==> src/rtl/muldiv_unit.sv <==
// muldiv_unit: iterative RV32M multiply/divide (shift-add multiply, restoring divide).
// Define MULDIV_FAST_MUL_EN to compute MUL-class products in a single step.
module muldiv_unit #(
    parameter int XLEN  = 32,
    parameter int CNT_W = 6
) (
    input  logic            clock,
    input  logic            reset,
    input  logic            start,
    input  logic [2:0]      funct3,
    input  logic [XLEN-1:0] rs1,
    input  logic [XLEN-1:0] rs2,
    input  logic [4:0]      rd,
    input  logic            flush,
    output logic            busy,
    output logic            done,
    output logic            rf_wen,
    output logic [4:0]      rd_out,
    output logic [XLEN-1:0] result
);
    typedef enum logic [1:0] {IDLE, MUL, DIV, FIN} state_t;
    state_t state;
    logic [2:0] op;
    logic neg, neg_rem;
    logic [CNT_W-1:0] cnt;
    logic [XLEN-1:0] hi, lo, m;
    logic sign_a, sign_b, div_zero, ovf, div_ge;
    logic [XLEN-1:0] mag_a, mag_b, div_next, quo_s, rem_s, fin_val;
    logic [XLEN:0] mul_sum, div_rt;
    logic [2*XLEN-1:0] prod_s;
    // {hi,lo} is the product during MUL and {remainder,quotient} during DIV
    always_comb begin
        sign_a   = funct3[2] ? ~funct3[0] : (funct3[1:0] == 2'd1 || funct3[1:0] == 2'd2);
        sign_b   = funct3[2] ? ~funct3[0] : (funct3[1:0] == 2'd1);
        mag_a    = (sign_a && rs1[XLEN-1]) ? -rs1 : rs1;
        mag_b    = (sign_b && rs2[XLEN-1]) ? -rs2 : rs2;
        div_zero = funct3[2] && rs2 == '0;
        ovf      = funct3[2] && !funct3[0] && rs1 == {1'b1, {(XLEN-1){1'b0}}} && rs2 == '1;
        mul_sum  = {1'b0, hi} + (lo[0] ? {1'b0, m} : '0);
        div_rt   = {hi, lo[XLEN-1]};
        div_ge   = div_rt >= {1'b0, m};
        div_next = div_ge ? XLEN'(div_rt - {1'b0, m}) : div_rt[XLEN-1:0];
        prod_s   = neg ? -{hi, lo} : {hi, lo};
        quo_s    = neg ? -lo : lo;
        rem_s    = neg_rem ? -hi : hi;
        fin_val  = op[2] ? (op[1] ? rem_s : quo_s)
                         : (op[1:0] == 2'd0 ? prod_s[XLEN-1:0] : prod_s[2*XLEN-1:XLEN]);
    end
    always_ff @(posedge clock or posedge reset) begin
        if (reset) begin
            state   <= IDLE;
            busy    <= 1'b0;
            done    <= 1'b0;
            rf_wen  <= 1'b0;
            rd_out  <= '0;
            result  <= '0;
            cnt     <= '0;
            op      <= '0;
            neg     <= 1'b0;
            neg_rem <= 1'b0;
            hi      <= '0;
            lo      <= '0;
            m       <= '0;
        end else begin
            done   <= 1'b0;
            rf_wen <= 1'b0;
            if (flush) begin
                state <= IDLE;
                busy  <= 1'b0;
            end else begin
                case (state)
                    IDLE: begin
                        busy <= start;
                        if (start) begin
                            op      <= funct3;
                            rd_out  <= rd;
                            cnt     <= '0;
                            neg     <= (sign_a && rs1[XLEN-1]) ^ (sign_b && rs2[XLEN-1]);
                            neg_rem <= sign_a && rs1[XLEN-1];
                            hi      <= '0;
                            if (div_zero || ovf) begin
                                // preload final quotient/remainder so FIN selects them unchanged
                                neg     <= 1'b0;
                                neg_rem <= 1'b0;
                                hi      <= div_zero ? rs1 : '0;
                                lo      <= div_zero ? '1 : rs1;
                                state   <= FIN;
                            end else if (funct3[2]) begin
                                m     <= mag_b;
                                lo    <= mag_a;
                                state <= DIV;
                            end else begin
`ifdef MULDIV_FAST_MUL_EN
                                {hi, lo} <= (2*XLEN)'(mag_a) * (2*XLEN)'(mag_b);
                                state    <= FIN;
`else
                                m     <= mag_a;
                                lo    <= mag_b;
                                state <= MUL;
`endif
                            end
                        end
                    end
                    MUL, DIV: begin
                        {hi, lo} <= state == MUL ? {mul_sum, lo[XLEN-1:1]}
                                                 : {div_next, lo[XLEN-2:0], div_ge};
                        cnt      <= cnt + CNT_W'(1);
                        state    <= cnt == CNT_W'(XLEN-1) ? FIN : state;
                    end
                    default: begin
                        result <= fin_val;
                        done   <= 1'b1;
                        rf_wen <= rd_out != '0;
                        state  <= IDLE;
                    end
                endcase
            end
        end
    end
endmodule

==> config.mk <==
export PLATFORM = ihp-sg13g2
export DESIGN_NAME = muldiv_unit
export DESIGN_NICKNAME = d
export VERILOG_FILES = /design/src/rtl/muldiv_unit.sv
export SDC_FILE = /design/constraint.sdc
export NUM_CORES = 1
export LEC_CHECK = 0
export BUFFER_PORTS_ARGS = -buffer_cell sg13g2_buf_2
export CAP_MARGIN = 20
export CORE_UTILIZATION = 50
export DETAILED_ROUTE_END_ITERATION = 7
export PLACE_DENSITY = 0.75
export SLEW_MARGIN = 10
export SYNTH_ARGS = -nofsm -noshare
export SYNTH_HDL_FRONTEND = slang
export SYNTH_SLANG_ARGS = --single-unit
==> constraint.sdc <==
create_clock -name clock -period 2.85 [get_ports clock]
set_input_delay 0.1425 -clock clock [delete_from_list [all_inputs] [get_ports clock]]
set_output_delay 0.1425 -clock clock [all_outputs]
set_load 0.03 [all_outputs]
==> ihp-sg13g2_excerpts/config.mk <==
# Some lines of ihp-sg13g2/config.mk
# The design's config.mk overrides what is set with ?=.
export DONT_USE_CELLS += \
sg13g2_lgcp_1 \
sg13g2_sighold \
sg13g2_slgcp_1 \
sg13g2_dfrbp_2
export IO_PLACER_V ?= Metal2
export IO_PLACER_H ?= Metal3
export CORE_MARGIN ?= 17.5
export PLACE_DENSITY ?= 0.65
export MIN_ROUTING_LAYER    ?= Metal2
export MAX_ROUTING_LAYER    ?= Metal5
==> ihp-sg13g2_excerpts/tech.lef <==
# Some lines of ihp-sg13g2/lef/sg13g2_tech.lef
LAYER Metal2
  TYPE ROUTING ;
  DIRECTION VERTICAL ;
  PITCH 0.48 ;
  WIDTH 0.20 ;
END Metal2
LAYER Metal3
  TYPE ROUTING ;
  DIRECTION HORIZONTAL ;
  PITCH 0.42 ;
  WIDTH 0.20 ;
END Metal3
LAYER Metal4
  TYPE ROUTING ;
  DIRECTION VERTICAL ;
  PITCH 0.48 ;
  WIDTH 0.20 ;
END Metal4
LAYER Metal5
  TYPE ROUTING ;
  DIRECTION HORIZONTAL ;
  PITCH 0.42 ;
  WIDTH 0.20 ;
END Metal5
# Some lines of ihp-sg13g2/lef/sg13g2_stdcell.lef
SITE CoreSite
  CLASS CORE ;
  SIZE 0.48 BY 3.78 ;
END CoreSite
==> ihp-sg13g2_excerpts/setRC.tcl <==
# Some lines of ihp-sg13g2/setRC.tcl
# kohm/um and pF/um, for estimates until the routed wires are extracted.
set_layer_rc -layer Metal2 -resistance 2.53519E-03 -capacitance 1.69121E-04
set_layer_rc -layer Metal3 -resistance 1.54329E-03 -capacitance 1.82832E-04
set_layer_rc -layer Metal4 -resistance 6.31424E-04 -capacitance 1.66454E-04
set_layer_rc -layer Metal5 -resistance 6.84051E-04 -capacitance 8.57431E-05
set_wire_rc -signal -resistance 2.07259E-03 -capacitance 1.73072E-04
set_wire_rc -clock -resistance 2.48603E-03 -capacitance 1.44812E-04
==> ihp-sg13g2_excerpts/cells.lib <==
/* Parts of the Liberty data used for synthesis and timing (excerpt, values as in the source). It
   holds, for a selection of cell families, the type with the most total area after synthesis (run
   1). It also covers part of the worst setup path after synthesis (run 1). Delay tables are given
   for some arcs of that path, cut to the rows and columns near its slews and loads. Where several
   tables fit an arc's edges, the slowest sets its delay; tables that set no delay on this path are
   left out. Other cells, attributes and tables are omitted. */
/* ihp-sg13g2/lib/sg13g2_stdcell_typ_1p20V_25C.lib */
library (sg13g2_stdcell_typ_1p20V_25C) {
  delay_model : table_lookup;
  capacitive_load_unit (1,pf);
  leakage_power_unit : "1pW";
  time_unit : "1ns";
  voltage_unit : "1V";
  nom_temperature : 25;
  nom_voltage : 1.2;
  operating_conditions (sg13g2_stdcell_typ_1p20V_25C) {
    process : 1;
    temperature : 25;
    voltage : 1.2;
  }
  lu_table_template (TIMING_DELAY_7x7ds1) {
    variable_1 : input_net_transition;
    variable_2 : total_output_net_capacitance;
  }
  cell (sg13g2_a21oi_1) {
    area : 9.072;
    cell_leakage_power : 114.477;
    pin (Y) {
      direction : "output";
      function : "!((A1*A2)+B1)";
    }
    pin (A1) {
      direction : "input";
      capacitance : 0.00301392;
    }
    pin (A2) {
      direction : "input";
      capacitance : 0.00304949;
    }
    pin (B1) {
      direction : "input";
      capacitance : 0.00287829;
    }
  }
  cell (sg13g2_a221oi_1) {
    area : 14.5152;
    pin (Y) {
      direction : "output";
      function : "!((A1*A2)+(B1*B2)+C1)";
      timing () {
        related_pin : "B2";
        timing_sense : negative_unate;
        timing_type : combinational;
        when : "(A1 * !A2 * B1 * !C1)";
        cell_rise (TIMING_DELAY_7x7ds1) {
          index_1 ("0.0186, 0.0966, 0.174");
          index_2 ("0.001, 0.0234, 0.039");
          values ( \
            "0.107336, 0.3069, 0.444153", \
            "0.136267, 0.33759, 0.475176", \
            "0.157489, 0.364341, 0.502094" \
          );
        }
      }
    }
    pin (A1) {
      direction : "input";
      capacitance : 0.00296655;
    }
    pin (A2) {
      direction : "input";
      capacitance : 0.00300247;
    }
    pin (B1) {
      direction : "input";
      capacitance : 0.00292453;
    }
    pin (B2) {
      direction : "input";
      capacitance : 0.00302059;
    }
    pin (C1) {
      direction : "input";
      capacitance : 0.0028559;
    }
  }
  cell (sg13g2_buf_16) {
    area : 45.36;
    pin (X) {
      direction : "output";
      function : "A";
      timing () {
        related_pin : "A";
        timing_sense : positive_unate;
        timing_type : combinational;
        cell_rise (TIMING_DELAY_7x7ds1) {
          index_1 ("0.0186, 0.0966");
          index_2 ("0.001, 0.3744, 0.624");
          values ( \
            "0.0559696, 0.129942, 0.174003", \
            "0.09361, 0.168776, 0.212744" \
          );
        }
      }
    }
    pin (A) {
      direction : "input";
      capacitance : 0.0170499;
    }
  }
  cell (sg13g2_dfrbpq_1) {
    area : 48.9888;
    cell_leakage_power : 510.516;
    pin (Q) {
      direction : "output";
      function : "IQ";
      timing () {
        related_pin : "CLK";
        timing_sense : non_unate;
        timing_type : rising_edge;
        cell_rise (TIMING_DELAY_7x7ds1) {
          index_1 ("0.0186, 0.0966");
          index_2 ("0.001, 0.0234");
          values ( \
            "0.156312, 0.221556", \
            "0.193883, 0.259702" \
          );
        }
      }
    }
    pin (CLK) {
      direction : "input";
      capacitance : 0.00276968;
    }
    pin (D) {
      direction : "input";
      capacitance : 0.00141962;
    }
    pin (RESET_B) {
      direction : "input";
      capacitance : 0.00508666;
    }
    ff (IQ,IQN) {
      clear : "RESET_B'";
      clocked_on : "CLK";
      next_state : "D";
    }
  }
  cell (sg13g2_nor4_1) {
    area : 10.8864;
    pin (Y) {
      direction : "output";
      function : "!(A+B+C+D)";
      timing () {
        related_pin : "B";
        timing_sense : negative_unate;
        timing_type : combinational;
        cell_fall (TIMING_DELAY_7x7ds1) {
          index_1 ("0.174, 0.3294");
          index_2 ("0.001, 0.0234, 0.039");
          values ( \
            "0.0823981, 0.167724, 0.210465", \
            "0.109183, 0.224214, 0.277916" \
          );
        }
      }
    }
    pin (A) {
      direction : "input";
      capacitance : 0.00298675;
    }
    pin (B) {
      direction : "input";
      capacitance : 0.003003;
    }
    pin (C) {
      direction : "input";
      capacitance : 0.00297233;
    }
    pin (D) {
      direction : "input";
      capacitance : 0.00283259;
    }
  }
  cell (sg13g2_nor4_2) {
    area : 21.7728;
    pin (Y) {
      direction : "output";
      function : "!(A+B+C+D)";
      timing () {
        related_pin : "A";
        timing_sense : negative_unate;
        timing_type : combinational;
        cell_rise (TIMING_DELAY_7x7ds1) {
          index_1 ("0.0186, 0.0966");
          index_2 ("0.001, 0.0468");
          values ( \
            "0.111204, 0.386114", \
            "0.13666, 0.41212" \
          );
        }
      }
    }
    pin (A) {
      direction : "input";
      capacitance : 0.00575888;
    }
    pin (B) {
      direction : "input";
      capacitance : 0.00571716;
    }
    pin (C) {
      direction : "input";
      capacitance : 0.00567206;
    }
    pin (D) {
      direction : "input";
      capacitance : 0.00553397;
    }
  }
  cell (sg13g2_o21ai_1) {
    area : 9.072;
    cell_leakage_power : 126.64;
    pin (Y) {
      direction : "output";
      function : "!((A1+A2)*B1)";
      timing () {
        related_pin : "A1";
        timing_sense : negative_unate;
        timing_type : combinational;
        cell_fall (TIMING_DELAY_7x7ds1) {
          index_1 ("0.0966, 0.174");
          index_2 ("0.001, 0.0234, 0.039");
          values ( \
            "0.0732122, 0.176555, 0.241735", \
            "0.089886, 0.206298, 0.274053" \
          );
        }
      }
    }
    pin (A1) {
      direction : "input";
      capacitance : 0.00337155;
    }
    pin (A2) {
      direction : "input";
      capacitance : 0.0033406;
    }
    pin (B1) {
      direction : "input";
      capacitance : 0.00320963;
    }
  }
  cell (sg13g2_or3_2) {
    area : 14.5152;
    pin (X) {
      direction : "output";
      function : "(A+B+C)";
      timing () {
        related_pin : "B";
        timing_sense : positive_unate;
        timing_type : combinational;
        cell_rise (TIMING_DELAY_7x7ds1) {
          index_1 ("0.0186, 0.0966");
          index_2 ("0.001, 0.0468, 0.078");
          values ( \
            "0.0716314, 0.144239, 0.187948", \
            "0.114122, 0.187619, 0.231351" \
          );
        }
      }
    }
    pin (A) {
      direction : "input";
      capacitance : 0.00258569;
    }
    pin (B) {
      direction : "input";
      capacitance : 0.00252154;
    }
    pin (C) {
      direction : "input";
      capacitance : 0.00239671;
    }
  }
  cell (sg13g2_xnor2_1) {
    area : 14.5152;
    cell_leakage_power : 194.767;
    pin (Y) {
      direction : "output";
      function : "!(A^B)";
    }
    pin (A) {
      direction : "input";
      capacitance : 0.00562179;
    }
    pin (B) {
      direction : "input";
      capacitance : 0.00508831;
    }
  }
}
; ---- Word-level counts from Yosys, hierarchy flattened
; Cells that the tools add are included.
[totals]
out_inout_bits = 40
wordCells = 98
input_bits = 76
regBits = 149
[classes]
n_lt_le_gt_ge = 1
n_eq_ne = 10
reduce_logical = 22
n_addsub = 8
bitwise = 5
muxes = 39
[ops]
columns = operator, n
row1 = $mux W32, 17
row2 = $mux W64, 2
row3 = $neg A32 Y32, 4
row4 = $pmux W32 S2, 2
row5 = $eq A32 B32 Y1 const B, 2
row6 = $neg A64 Y64, 1
row7 = $add A32 B32 Y33, 1
row8 = $ge A33 B32 Y1, 1
row9 = $logic_not A32 Y1, 1
row10 = $sub A32 B32 Y32, 1
row11 = $pmux W6 S2, 1
row12 = $mux W1, 10
row13 = $mux W2, 5
row14 = $add A6 B1 Y6 const B, 1
row15 = $eq A6 B5 Y1 const B, 1
row16 = $logic_and A1 B1 Y1, 6
row17 = $mux W6, 1
row18 = $ne A3 B3 Y1 const B, 2
row19 = $reduce_and A3 Y1, 2
row20 = $reduce_bool A5 Y1, 1
row21 = $eq A2 B1 Y1 const B, 2
row22 = $eq A2 B2 Y1 const B, 2
row23 = $logic_not A2 Y1, 2
row24 = $not A1 Y1, 4
row25 = 10 further kinds, 13

; ---- Longest topological paths before layout
; Gate-level depths: netlist (run 1).
[logic_depth]
word_depth = 9
mapped_depth = 21
mapped_depth_nobuf = 14

; ---- Worst setup path after synthesis (run 1)
; OpenSTA, ideal clock, no wires.
[synth_path]
path_kind = flip-flop to flip-flop
from = reg m[0]
to = reg hi[27]
arrival_ns = 2.440
period_less_slack_ns = 2.559
setup_slack_ns = 0.291
setup_ns = 0.119
path_stages_with_launch = 17
n_path_buf = 3
required_ns = 2.731
cell_sequence = dfrbpq_1 > buf_16 > nor2b_2 > a221oi_1 > a221oi_1 > o21ai_1 > buf_4 > a21o_2 > a221oi_1 > nor4_1 > nor4_1 > nor4_1 > nor4_2 > buf_8 > or3_2 > a21oi_2 > a21o_1
[synth_via]
elab_chain_len = 4
elab_cells_between_ends = 7
classes_between = add/sub: 2 / order compare: 1 / mux: 4
[synth_rtl]
columns = element, line_no
row1 = start: declaration, 26  ; logic [XLEN-1:0] hi, lo, m;
row2 = start signal: assignment, 89  ; m <= mag_b;
row3 = start signal: assignment, 97  ; m <= mag_a;
row4 = "$sub A32 B32 Y32, or another cell as far along", 42  ; div_next = div_ge ? XLEN'(div_rt - {1'b0, m}) : div_rt[XLEN-1:0];
row5 = $mux W32 / $add A32 B32 Y33 (equally long branches), "42, 39"
row6 = $mux W64 (*), 105  ; {hi, lo} <= state == MUL ? {mul_sum, lo[XLEN-1:1]}
row7 = $pmux W32 S2 (*), 71  ; case (state)
row8 = end signal: assignment, 85  ; hi <= div_zero ? rs1 : '0;
row9 = end signal: assignment, 105
row10 = end: declaration, 26
; Every way passes the cells marked *; elsewhere a longest branch is shown, timed or not.
; A chain may end at the register's enable or synchronous reset.

; ---- Worst setup path after layout (run 1)
[layout_path]
from = reg hi[6]
to = reg hi[23]
[layout_via]
elab_chain_len = 4
elab_cells_between_ends = 6
classes_between = add/sub: 2 / order compare: 1 / mux: 3
[layout_rtl]
columns = element, line_no
row1 = $sub A32 B32 Y32 / $ge A33 B32 Y1 (equally long branches), "42, 41"
row2 = $mux W32, 42
row3 = $mux W64 (*), 105
row4 = $pmux W32 S2 (*), 71
; Marked as above.

; ---- Use of the excerpt's cells after synthesis (run 1)
[synth_cells_by_type]
columns = lib_cell, n, total_area_um2
row1 = dfrbpq_1, 149, 7299.3
row2 = o21ai_1, 314, 2848.6
row3 = xnor2_1, 171, 2482.1
row4 = a21oi_1, 219, 1986.8
row5 = a221oi_1, 59, 856.4
row6 = nor4_2, 17, 370.1
row7 = nor4_1, 32, 348.4
row8 = buf_16, 3, 136.1
row9 = or3_2, 1, 14.5
row10 = types not in the excerpt (33), 1526, 14143.0
row11 = total, 2491, 30485.3

; ---- Cell delays on the worst setup path before layout (run 1)
; OpenSTA, ideal clock, no wires.
[synth_path_start]
path_kind = flip-flop to flip-flop
launch_clock_arrival_ns = 0.0000
[synth_path_arcs]
columns = lib_cell, pins, edges, input_slew_ns, fanout, load_cap_pF, arc_delay_ns
row1 = dfrbpq_1, CLK -> Q, rise -> rise, 0.0000, 1, 0.0173, 0.1948
row2 = buf_16, A -> X, rise -> rise, 0.0798, 6, 0.0173, 0.0888
row3 = nor2b_2, B_N -> Y, rise -> rise, 0.0213, 4, 0.0148, 0.1207
row4 = a221oi_1, B2 -> Y, rise -> fall, 0.0790, 1, 0.0030, 0.0820
row5 = a221oi_1, B2 -> Y, fall -> rise, 0.0729, 2, 0.0059, 0.1715
row6 = o21ai_1, A1 -> Y, rise -> fall, 0.1446, 1, 0.0036, 0.0962
row7 = buf_4, A -> X, fall -> fall, 0.0548, 5, 0.0169, 0.0909
row8 = a21o_2, A1 -> X, fall -> fall, 0.0291, 3, 0.0090, 0.1336
row9 = a221oi_1, A2 -> Y, fall -> rise, 0.0399, 3, 0.0090, 0.1983
row10 = nor4_1, B -> Y, rise -> fall, 0.1809, 3, 0.0119, 0.1256
row11 = nor4_1, A -> Y, fall -> rise, 0.0850, 3, 0.0089, 0.2314
row12 = nor4_1, A -> Y, rise -> fall, 0.2118, 2, 0.0088, 0.1245
row13 = nor4_2, A -> Y, fall -> rise, 0.0844, 4, 0.0376, 0.3524
row14 = buf_8, A -> X, rise -> rise, 0.3700, 10, 0.0488, 0.1812
row15 = or3_2, B -> X, rise -> rise, 0.0516, 1, 0.0062, 0.0979
row16 = a21oi_2, A2 -> Y, rise -> fall, 0.0320, 1, 0.0026, 0.0489
row17 = a21o_1, B1 -> X, fall -> fall, 0.0419, 1, 0.0014, 0.1011
[synth_capture]
arrival_ns = 2.4400
required_ns = 2.7311
setup_slack_ns = 0.2911

==> flow_metrics.py, run 1 <==
metrics = {
    "status": {
        "outcome": "finished with violations",
        "violations": "fanout limit",
    },
    "drt": {
        "drt-total-wl_um": 85500,
        "drc_errors": 0,
        "dr_wl_metal3_um": 38000,
        "num_vias": 19000,
        "firstDrtPassIters": 5,
        "routed_via_density": 7.06,
        "metal2_length_um": 37500,
        "routed-wl-metal4_um": 9600,
        "ant_nets": 0,
        "drtIter0Drc": 1859,
        "wl_per_cell_um": 31.7,
    },
    "timing": {
        "drv_fanout": 1,
        "worst_pin_slew_ns": 0.484,
        "hold_viol": 0,
        "fin_crit_ns": 2.74,
        "relSlewSlack": 0.807,
        "skew_ns": 0.0134,
        "fmax_mhz": 365,
        "drv_slew": 0,
        "fin_crit_sh": 0.961,
        "setup_viol": 0,
    },
    "final_layout": {
        "final_cell_mix": "buf_1, o21ai_1, nand2_1",
        "multiInputGateArea_mm2": 0.0194,
        "finalNetCount": 2761,
        "fill_cells": 3412,
        "area_growth_pct": 7.59,
        "final_common_cell": "buf_1",
        "finalInstanceArea_mm2": 0.0328,
        "fin_cells": 2694,
        "diodes": 0,
        "drive_gt1_frac": 0.102,
        "seq_area_mm2": 0.00730,
    },
    "grt": {
        "antenna_found_initial": 0,
        "metal4_usage": 0.0213,
        "grt_max_degree": 17,
        "grt_pass1_vias": 17400,
        "top_usage_layer": "Metal2",
        "grt_first_pass_wirelength_um": 126000,
        "grtUsagemetal2": 0.322,
        "gr-usage-all-layers": 0.137,
        "use_metal3": 0.217,
        "overflow": 0,
    },
    "setup_path": {
        "cp_max_fo": 8,
        "critPathKind": "reg -> reg",
        "r2r-start": "hi[6]",
        "worstSetupStartpoint": "hi[6]",
        "required_ns": 3.10,
        "critPathLaunchType": "flop",
        "crit_path_end_kind": "flop",
        "cp.arrival_ns": 2.98,
    },
    "clock_network": {
        "cts_max_level": 5,
        "insertion_delay_ns": 0.39,
        "cts.clk_slew.worst_paths_ns": 0.03,
        "cts_tree": "done",
        "cts_root_buf": "buf_8",
        "clockBufferDepth": 3,
        "cts_num_sinks": 149,
        "cts_made_buffers": 49,
    },
    "placed_design": {
        "dp_cells": 2604,
        "placed_area_mm2": 0.0308,
        "routabilityCongestion": 0.563,
        "portBuffers": 115,
        "detailed_place_hpwl_um": 69800,
    },
    "logic_synthesis": {
        "syn-cell-area_mm2": 0.0305,
        "synth_cells": 2491,
        "syn_nets": 2567,
        "synth-seq-cells": 149,
        "yosys_warnings": 1,
        "synth_cell_types": 42,
        "seq_area_frac_synth": 0.239,
        "syn_area_per_cell_um2": 12.2,
        "synth_area_leader_cell": "dfrbpq_1",
        "synth_top_cell_area_share": 0.239,
        "ys_top_cells_by_area": "dfrbpq_1, o21ai_1, xnor2_1",
    },
    "floorplan": {
        "num_rows": 64,
        "dieHeight_um": 282,
        "tapCellCount": 0,
        "die_area_mm2": 0.0795,
        "ios": 116,
        "die_w_um": 282,
        "floorplan.initialDensity": 0.512,
        "core-area_mm2": 0.0596,
    },
    "worst_hold_path": {
        "worstHoldPathType": "in -> reg",
        "hold_start": "funct3[1]",
    },
    "power": {
        "power.density_mw_per_mm2": 468,
        "irDropWorstVdd_uv": 10300,
        "p_leak_nw": 1850,
    },
    "run": {
        "maxCapViolCount": 0,
    },
}
[stage by stage]
step / power, W / worst slack (ns) / util / hold WS (ns) / setup TNS, ns
2_1_floorplan: 0.0106 / 0.291 / - / 0.263 / 0
3_3_place_gp: 0.0122 / 0.0578 / 0.516 / 0.276 / 0
3_5_place_dp: 0.0124 / -0.0929 / 0.516 / 0.276 / -0.835
4_1_cts: 0.0150 / -0.00742 / 0.545 / 0.0216 / -0.00742
5_1_grt: 0.0162 / -0.0278 / 0.551 / 0.00504 / -0.104
6_report: 0.0153 / 0.113 / 0.551 / 0.0461 / 0
[layout make-up]
class | instances | share of cell area
sequential | 149 | 0.223
multi-input combinational | 1909 | 0.592
timing repair buffer | 479 | 0.121
clock inverter | 11 | 0.00183
inverter | 97 | 0.0166
clock buffer | 49 | 0.0459
[metal layers]
metal | share of wire | up-vias
Metal1 | - | 8914
Metal2 | 0.44 | 8823
Metal3 | 0.44 | 1254
Metal4 | 0.11 | 35
Metal5 | 0.0039 | -
[power by group]
| group | total (W) | switching, W | internal, W |
|---|---|---|---|
| Clock | 0.00250 | 0.000817 | 0.00168 |
| Sequential | 0.00475 | 0.000770 | 0.00398 |
| Combinational | 0.00810 | 0.00503 | 0.00307 |
| Total | 0.0153 | 0.00662 | 0.00872 |
[registers in the layout, summed over array words and instances (netlist names)]
signal / cells
rf_wen: 1
m: 32
busy: 1
state: 2
op: 3
cnt: 6
lo: 32
done: 1
result: 32
hi: 32
neg_rem: 1
neg: 1
rd_out: 5
[path summary, 6_finish.rpt]
check | to | slack [ns] | cells past startpoint
min in group asynchronous | result[7] | 0.39 | 3
max in group asynchronous | hi[10] | 1.55 | 7
worst max register to register | hi[23] | 0.11 | 19
worst min register to register | result[16] | 0.28 | 2
worst max-delay path | hi[23] | 0.11 | 19
worst min-delay path | op[1] | 0.05 | 2
[cell usage after synthesis]
cell type / number
nor2b_1: 44
or2_1: 38
nor4_2: 17
nor4_1: 32
inv_4: 1
inv_2: 5
and3_1: 14
nand4_1: 27
a21oi_1: 219
or4_1: 10
nand2b_2: 1
or3_1: 11
nand2_2: 2
nor2_1: 227
a21o_1: 33
a21o_2: 1
buf_16: 3
xor2_1: 57
buf_4: 20
dfrbpq_1: 149
and4_1: 3
mux2_1: 54
buf_2: 37
nor3_1: 54
xnor2_1: 171
nand2_1: 274
a221oi_1: 59
nor2b_2: 1
and2_1: 35
o21ai_1: 314
buf_8: 36
nand3b_1: 13
or3_2: 1
buf_1: 240
a21oi_2: 1
nor2_2: 18
or2_2: 2
nor3_2: 2
nand2b_1: 57
a22oi_1: 55
inv_1: 91
nand3_1: 62
[logic make-up (layout without fill, tap and decap cells)]
family | Yosys count | count (layout) | share of synthesized area
buffers and inverters | 433 | 636 | 0.128
DFF | 149 | 149 | 0.239
muxes | 54 | 54 | 0.0321
AOI/OAI and AO/OA | 682 | 682 | 0.221
and+or+nand+nor | 945 | 945 | 0.271
xor gates and xnor gates | 228 | 228 | 0.109
[what timing repair did]
item / in CTS / in global routing
hold endpoints to repair: 8 / 1
hold buffers: 8 / 1
gates resized for setup: 3 / 23
setup buffers: 0 / 21
endpoints found under the setup margin: 22 / 54
pin swaps: 0 / 32
[worst max-delay path, stage by stage, from the launching register on]
cell      delay (ns)
dfrbpq_1        0.27
buf_1           0.16
xor2_1          0.08
nor4_1          0.15
nand2b_1        0.10
o21ai_1         0.15
a21o_2          0.17
a221oi_1        0.14
nor4_2          0.26
nor4_2          0.10
buf_2           0.12
nor4_2          0.18
nor4_2          0.08
buf_2           0.11
buf_4           0.11
buf_8           0.10
nor2_2          0.06
xnor2_1         0.09
nand2_1         0.07
a22oi_1         0.10
(Power assumes the default switching activity.)
==> run 2: changes to the inputs <==
--- a/config.mk
+++ b/config.mk
@@ -8,4 +8,5 @@
 export BUFFER_PORTS_ARGS = -buffer_cell sg13g2_buf_2
 export CAP_MARGIN = 20
+export CORE_ASPECT_RATIO = 0.9
 export CORE_UTILIZATION = 50
 export DETAILED_ROUTE_END_ITERATION = 7
==> constraint.sdc (replaced) <==
create_clock -name clock -period 2.85 [get_ports clock]
set_input_delay 0.57 -clock clock [delete_from_list [all_inputs] [get_ports clock]]
set_output_delay 0.57 -clock clock [all_outputs]
set_load 0.03 [all_outputs]
==> run 2 against run 1 <==
  * The run still ends with fanout limit unresolved
  * Routed wire length is essentially flat
  * Worst setup slack lost 0.045 ns
  * First-iteration DRC count shrank 1.3%
  * Via count shrank 2.0%
  * Global-route usage is essentially flat
  * Register-to-register slack lost 0.04 ns
  * Highest routed layer unchanged
==> flow_metrics.py, run 2 (same netlist as run 1, synthesis figures left out) <==
metrics = {
    "status": {
        "outcome": "finished with violations",
        "violations": "fanout limit",
    },
    "timing": {
        "hold_viol": 0,
        "drv_fanout": 1,
        "skew_ns": 0.0103,
        "relSlewSlack": 0.841,
        "fmax_mhz": 359,
        "holdWs_ns": 0.283,
        "worst_pin_slew_ns": 0.399,
        "setup_viol": 0,
        "fin_crit_ns": 2.78,
        "fin_crit_sh": 0.976,
        "drv_slew": 0,
    },
    "drt": {
        "routed-wl-metal4_um": 8880,
        "num_vias": 18600,
        "drt-total-wl_um": 85500,
        "ant_nets": 0,
        "drtIter0Drc": 1835,
        "wl_per_cell_um": 32.0,
        "drc_errors": 0,
        "metal2_length_um": 35600,
        "routed_via_density": 6.98,
        "top_layer": "Metal5",
        "dr_wl_metal3_um": 40000,
        "firstDrtPassIters": 5,
    },
    "setup_path": {
        "cp_max_fo": 8,
        "cpPeakStageDelay_ns": 0.27,
        "required_ns": 3.11,
        "crit_path_end_kind": "flop",
        "critPathLaunchType": "flop",
        "path_cells": "nor2b_2, o21ai_1, a221oi_1, o21ai_1, a21o_2, a221oi_1, nor4_2, nor4_2, buf_2, nor4_2, nor4_2, buf_8, buf_4, nor2_2, xor2_1, a21o_1",
        "crit_slowest_cell": "a221oi_1",
        "cp.arrival_ns": 3.04,
        "timing.critical_path.mode_cell": "nor4_2",
        "critPathKind": "reg -> reg",
    },
    "final_layout": {
        "final_cell_mix": "o21ai_1, buf_1, nand2_1",
        "drive_gt1_frac": 0.107,
        "finalNetCount": 2739,
        "fill_cells": 3505,
        "diodes": 0,
        "area_growth_pct": 7.18,
        "final_common_cell": "o21ai_1",
        "final_util": 0.546,
        "fin_cells": 2672,
    },
    "power": {
        "power.density_mw_per_mm2": 469,
        "irDropWorstVdd_uv": 15600,
        "totalPowerFinal_w": 0.0153,
        "p_leak_nw": 1860,
    },
    "worst_hold_path": {
        "worstHoldPathType": "reg -> reg",
    },
    "clock_network": {
        "insertion_delay_ns": 0.39,
        "cts_max_level": 5,
        "cts_num_sinks": 149,
        "cts.clk_slew.worst_paths_ns": 0.03,
        "cts_tree": "done",
        "clockBufferDepth": 3,
        "cts_root_buf": "buf_8",
        "cts_made_buffers": 49,
        "cts_hold_buf": 0,
    },
    "grt": {
        "grt_max_degree": 17,
        "gr-usage-all-layers": 0.137,
        "overflow": 0,
        "antenna_found_initial": 0,
        "grt_first_pass_wirelength_um": 126000,
        "grt_pass1_vias": 17600,
    },
    "placed_design": {
        "detailed_place_hpwl_um": 69400,
        "portBuffers": 115,
        "dp_cells": 2591,
        "routabilityCongestion": 0.585,
    },
    "floorplan": {
        "die_w_um": 295,
        "tapCellCount": 0,
        "num_rows": 61,
        "die_area_mm2": 0.0795,
        "core-area_mm2": 0.0599,
        "dieHeight_um": 269,
        "floorplan.initialDensity": 0.509,
        "ios": 116,
    },
    "run": {
        "maxCapViolCount": 0,
    },
}
[run 2: stage by stage]
step                setup WS [ns]  TNS [ns]  cell area (µm²)
finish                     0.0680         0            32700
global route              -0.0401    -0.214            32700
CTS                       0.00117         0            32400
detailed placement        -0.0759     -1.54            30800
global placement           0.0246         0            30800
floorplan                 -0.0287    -0.220            30500
[run 2: path summary, 6_finish.rpt]
kind                            start    endpoint  slack (ns)  cells after the start
max                              m[0]      hi[25]        0.07                     16
max in group asynchronous       reset  result[18]        1.56                      5
max reg2reg                      m[0]      hi[25]        0.07                     16
min reg2reg                result[21]  result[21]        0.28                      2
min                        result[21]  result[21]        0.28                      2
min in group asynchronous       reset      lo[16]        0.49                      2
[run 2: repair_timing]
| action | 4_1_cts | 5_1_grt |
|---|---|---|
| gates resized for setup | 6 | 34 |
| setup endpoints to repair | 27 | 54 |
| endpoints found under the hold margin | 0 | 0 |
| gates cloned | 0 | 0 |
| setup buffers | 0 | 21 |
| pin swaps | 1 | 25 |
[run 2: layout make-up]
class                   count  area [µm²]  area share
clock buffers              49        1500      0.0460
clock inverters            11        59.9     0.00183
inverters                  97         548      0.0168
multi-input cells        1909       19400       0.594
flip-flops and latches    149        7320       0.224
repair buffers            457        3830       0.117
[run 2: routing by layer]
metal,vias up,track usage
Metal1,8854,-
Metal2,8530,0.307
Metal3,1189,0.233
Metal4,65,0.0147
Metal5,-,0.00304
[run 2: where the power goes]
group / internal, W / switching [W] / total [W]
Sequential: 0.00399 / 0.000762 / 0.00475
Combinational: 0.00305 / 0.00503 / 0.00808
Clock: 0.00168 / 0.000819 / 0.00250
[run 2: critical path, delay by kind of cell (launching register included)]
family                    cells  cell delay, ns
DFF                           1            0.19
xor gates and xnor gates      1            0.14
AOI/OAI and AO/OA             6            1.12
and+or+nand+nor               6            0.79
buffers and inverters         3            0.40
==> run 3: changes to the inputs <==
CORE_UTILIZATION = 30   (was 50)
PLACE_DENSITY = 0.51   (was 0.75)
==> run 3 against run 2 <==
  * The flow still finishes with violations (fanout limit)
  * Sequential power about the same
  * Clock skew increased by 0.010 ns
  * Die area increased by 57%
  * Fmax increased by 1.5%
  * Core utilization decreased by 20 points
  * Critical endpoint is now hi[15]
==> flow_metrics.py, run 3 (same netlist as run 1, synthesis figures left out) <==
metrics = {
    "status": {
        "outcome": "finished with violations",
        "violations": "fanout limit",
    },
    "timing": {
        "rsz0062_at_grt": "true",
        "fmax_mhz": 365,
        "setup_tns_ns": 0,
        "drv_slew": 0,
        "relSlewSlack": 0.709,
        "hold_viol": 0,
        "holdWs_ns": 0.285,
        "worst_pin_slew_ns": 0.729,
        "fin_crit_ns": 2.74,
        "setup_viol": 0,
        "fin_crit_sh": 0.962,
        "drv_fanout": 1,
        "skew_ns": 0.0206,
    },
    "drt": {
        "routed_via_density": 6.69,
        "num_vias": 18600,
        "ant_nets": 0,
        "drtIter0Drc": 1504,
        "routed-wl-metal4_um": 5850,
        "dr_wl_metal3_um": 45400,
        "drt-total-wl_um": 96100,
        "drc_errors": 0,
        "firstDrtPassIters": 5,
        "metal2_length_um": 44700,
        "wl_per_cell_um": 34.5,
    },
    "floorplan": {
        "num_rows": 79,
        "ios": 116,
        "dieHeight_um": 337,
        "tapCellCount": 0,
        "die_w_um": 371,
        "core-area_mm2": 0.100,
        "die_area_mm2": 0.125,
        "floorplan.initialDensity": 0.304,
    },
    "setup_path": {
        "critPathKind": "reg -> reg",
        "critPathLaunchType": "flop",
        "cpPeakStageDelay_ns": 0.23,
        "timing.critical_path.mode_cell": "buf_1",
        "r2r-start": "m[7]",
        "crit_path_end_kind": "flop",
        "r2r_end": "hi[15]",
        "required_ns": 3.02,
        "worst-r2r-setup-slack_ns": 0.11,
        "crit_slowest_cell": "dfrbpq_1",
        "cp_max_fo": 6,
        "ff2ff_path_depth": 26,
        "worstSetupStartpoint": "m[7]",
        "cp.arrival_ns": 2.91,
    },
    "clock_network": {
        "insertion_delay_ns": 0.32,
        "clockBufferDepth": 3,
        "cts_made_buffers": 49,
        "cts.clk_slew.worst_paths_ns": 0.02,
        "cts_tree": "done",
        "cts_root_buf": "buf_16",
        "cts_hold_buf": 0,
        "cts_num_sinks": 149,
        "cts_max_level": 5,
    },
    "grt": {
        "antenna_found_initial": 0,
        "overflow": 0,
        "grt_pass1_vias": 18100,
        "gr-usage-all-layers": 0.0987,
        "grt_first_pass_wirelength_um": 138000,
        "grt_max_degree": 17,
    },
    "final_layout": {
        "final_common_cell": "buf_1",
        "finalNetCount": 2853,
        "finalInstanceArea_mm2": 0.0344,
        "final_cell_mix": "buf_1, o21ai_1, nand2_1",
        "area_growth_pct": 12.8,
        "seq_area_mm2": 0.00731,
        "final_util": 0.343,
        "diodes": 0,
        "fill_cells": 6760,
        "multiInputGateArea_mm2": 0.0194,
        "drive_gt1_frac": 0.109,
    },
    "power": {
        "power.density_mw_per_mm2": 485,
        "totalPowerFinal_w": 0.0167,
        "irDropWorstVdd_uv": 14100,
        "p_leak_nw": 4270,
    },
    "worst_hold_path": {
        "holdPathStages": 2,
        "worstHoldPathType": "reg -> reg",
        "hold_path_end": "result[16]",
        "hold_start": "result[16]",
    },
    "placed_design": {
        "routabilityCongestion": 0.523,
        "detailed_place_hpwl_um": 80000,
        "portBuffers": 115,
        "placed_area_mm2": 0.0318,
    },
    "run": {
        "maxCapViolCount": 0,
    },
}
==> run 3: cell count changes in the layout (fill, tap and decap cells not counted), sizes merged <==
cell  previous run  this run
buf            506       620
==> run 3: where the power goes <==
group / internal, W / total, W / switching [W]
sequential: 0.00399 / 0.00473 / 0.000738
combinational: 0.00326 / 0.00850 / 0.00524
clock: 0.00250 / 0.00345 / 0.000948
total: 0.00975 / 0.0167 / 0.00693
==> run 3: worst max-delay path by stage <==
| stage | slack (ns) | cells after the start | end |
|---|---|---|---|
| final | 0.11 | 26 | hi[15] |
| after detailed placement | -0.07 | 18 | hi[8] |
| after floorplan | -0.03 | 21 | lo[11] |
| after global placement | -0.02 | 17 | hi[30] |
| after CTS | 0.05 | 17 | hi[8] |
| after global routing | -0.06 | 26 | hi[15] |
==> run 3: per-stage QoR <==
step / setup WS, ns / std cells
after CTS: 0.0499 / 2763
after detailed placement: -0.0691 / 2703
after global routing: -0.0550 / 2786
after global placement: -0.0174 / 2703
after floorplan: -0.0287 / 2491
final: 0.110 / 2786
==> run 3: worst max-delay path: cells and delay by family, from the launching register on <==
family                 cells  cell delay [ns]
buffers and inverters     17             1.31
AND/OR/NAND/NOR            3             0.23
AO/OA/AOI/OAI              6             0.82
flip-flops                 1             0.23
==> run 3: layout make-up <==
type,count,area share
repair buffers,571,0.141
inverters,97,0.0159
flip-flops and latches,149,0.213
clock buffers,49,0.0646
clock inverters,11,0.00174
multi-input cells,1909,0.564
==> run 3: per-layer routing <==
layer / track usage / up-vias / share of wire
Metal1: - / 9095 / -
Metal2: 0.227 / 8769 / 0.47
Metal3: 0.169 / 754 / 0.47
Metal4: 0.00417 / 17 / 0.061
Metal5: 0 / - / 0.00094
==> run 3: repair_timing <==
action	in CTS	in global routing
setup endpoints to repair	16	50
setup buffers	0	23
resized for setup	5	17
pin swaps	3	15
gates cloned	0	0
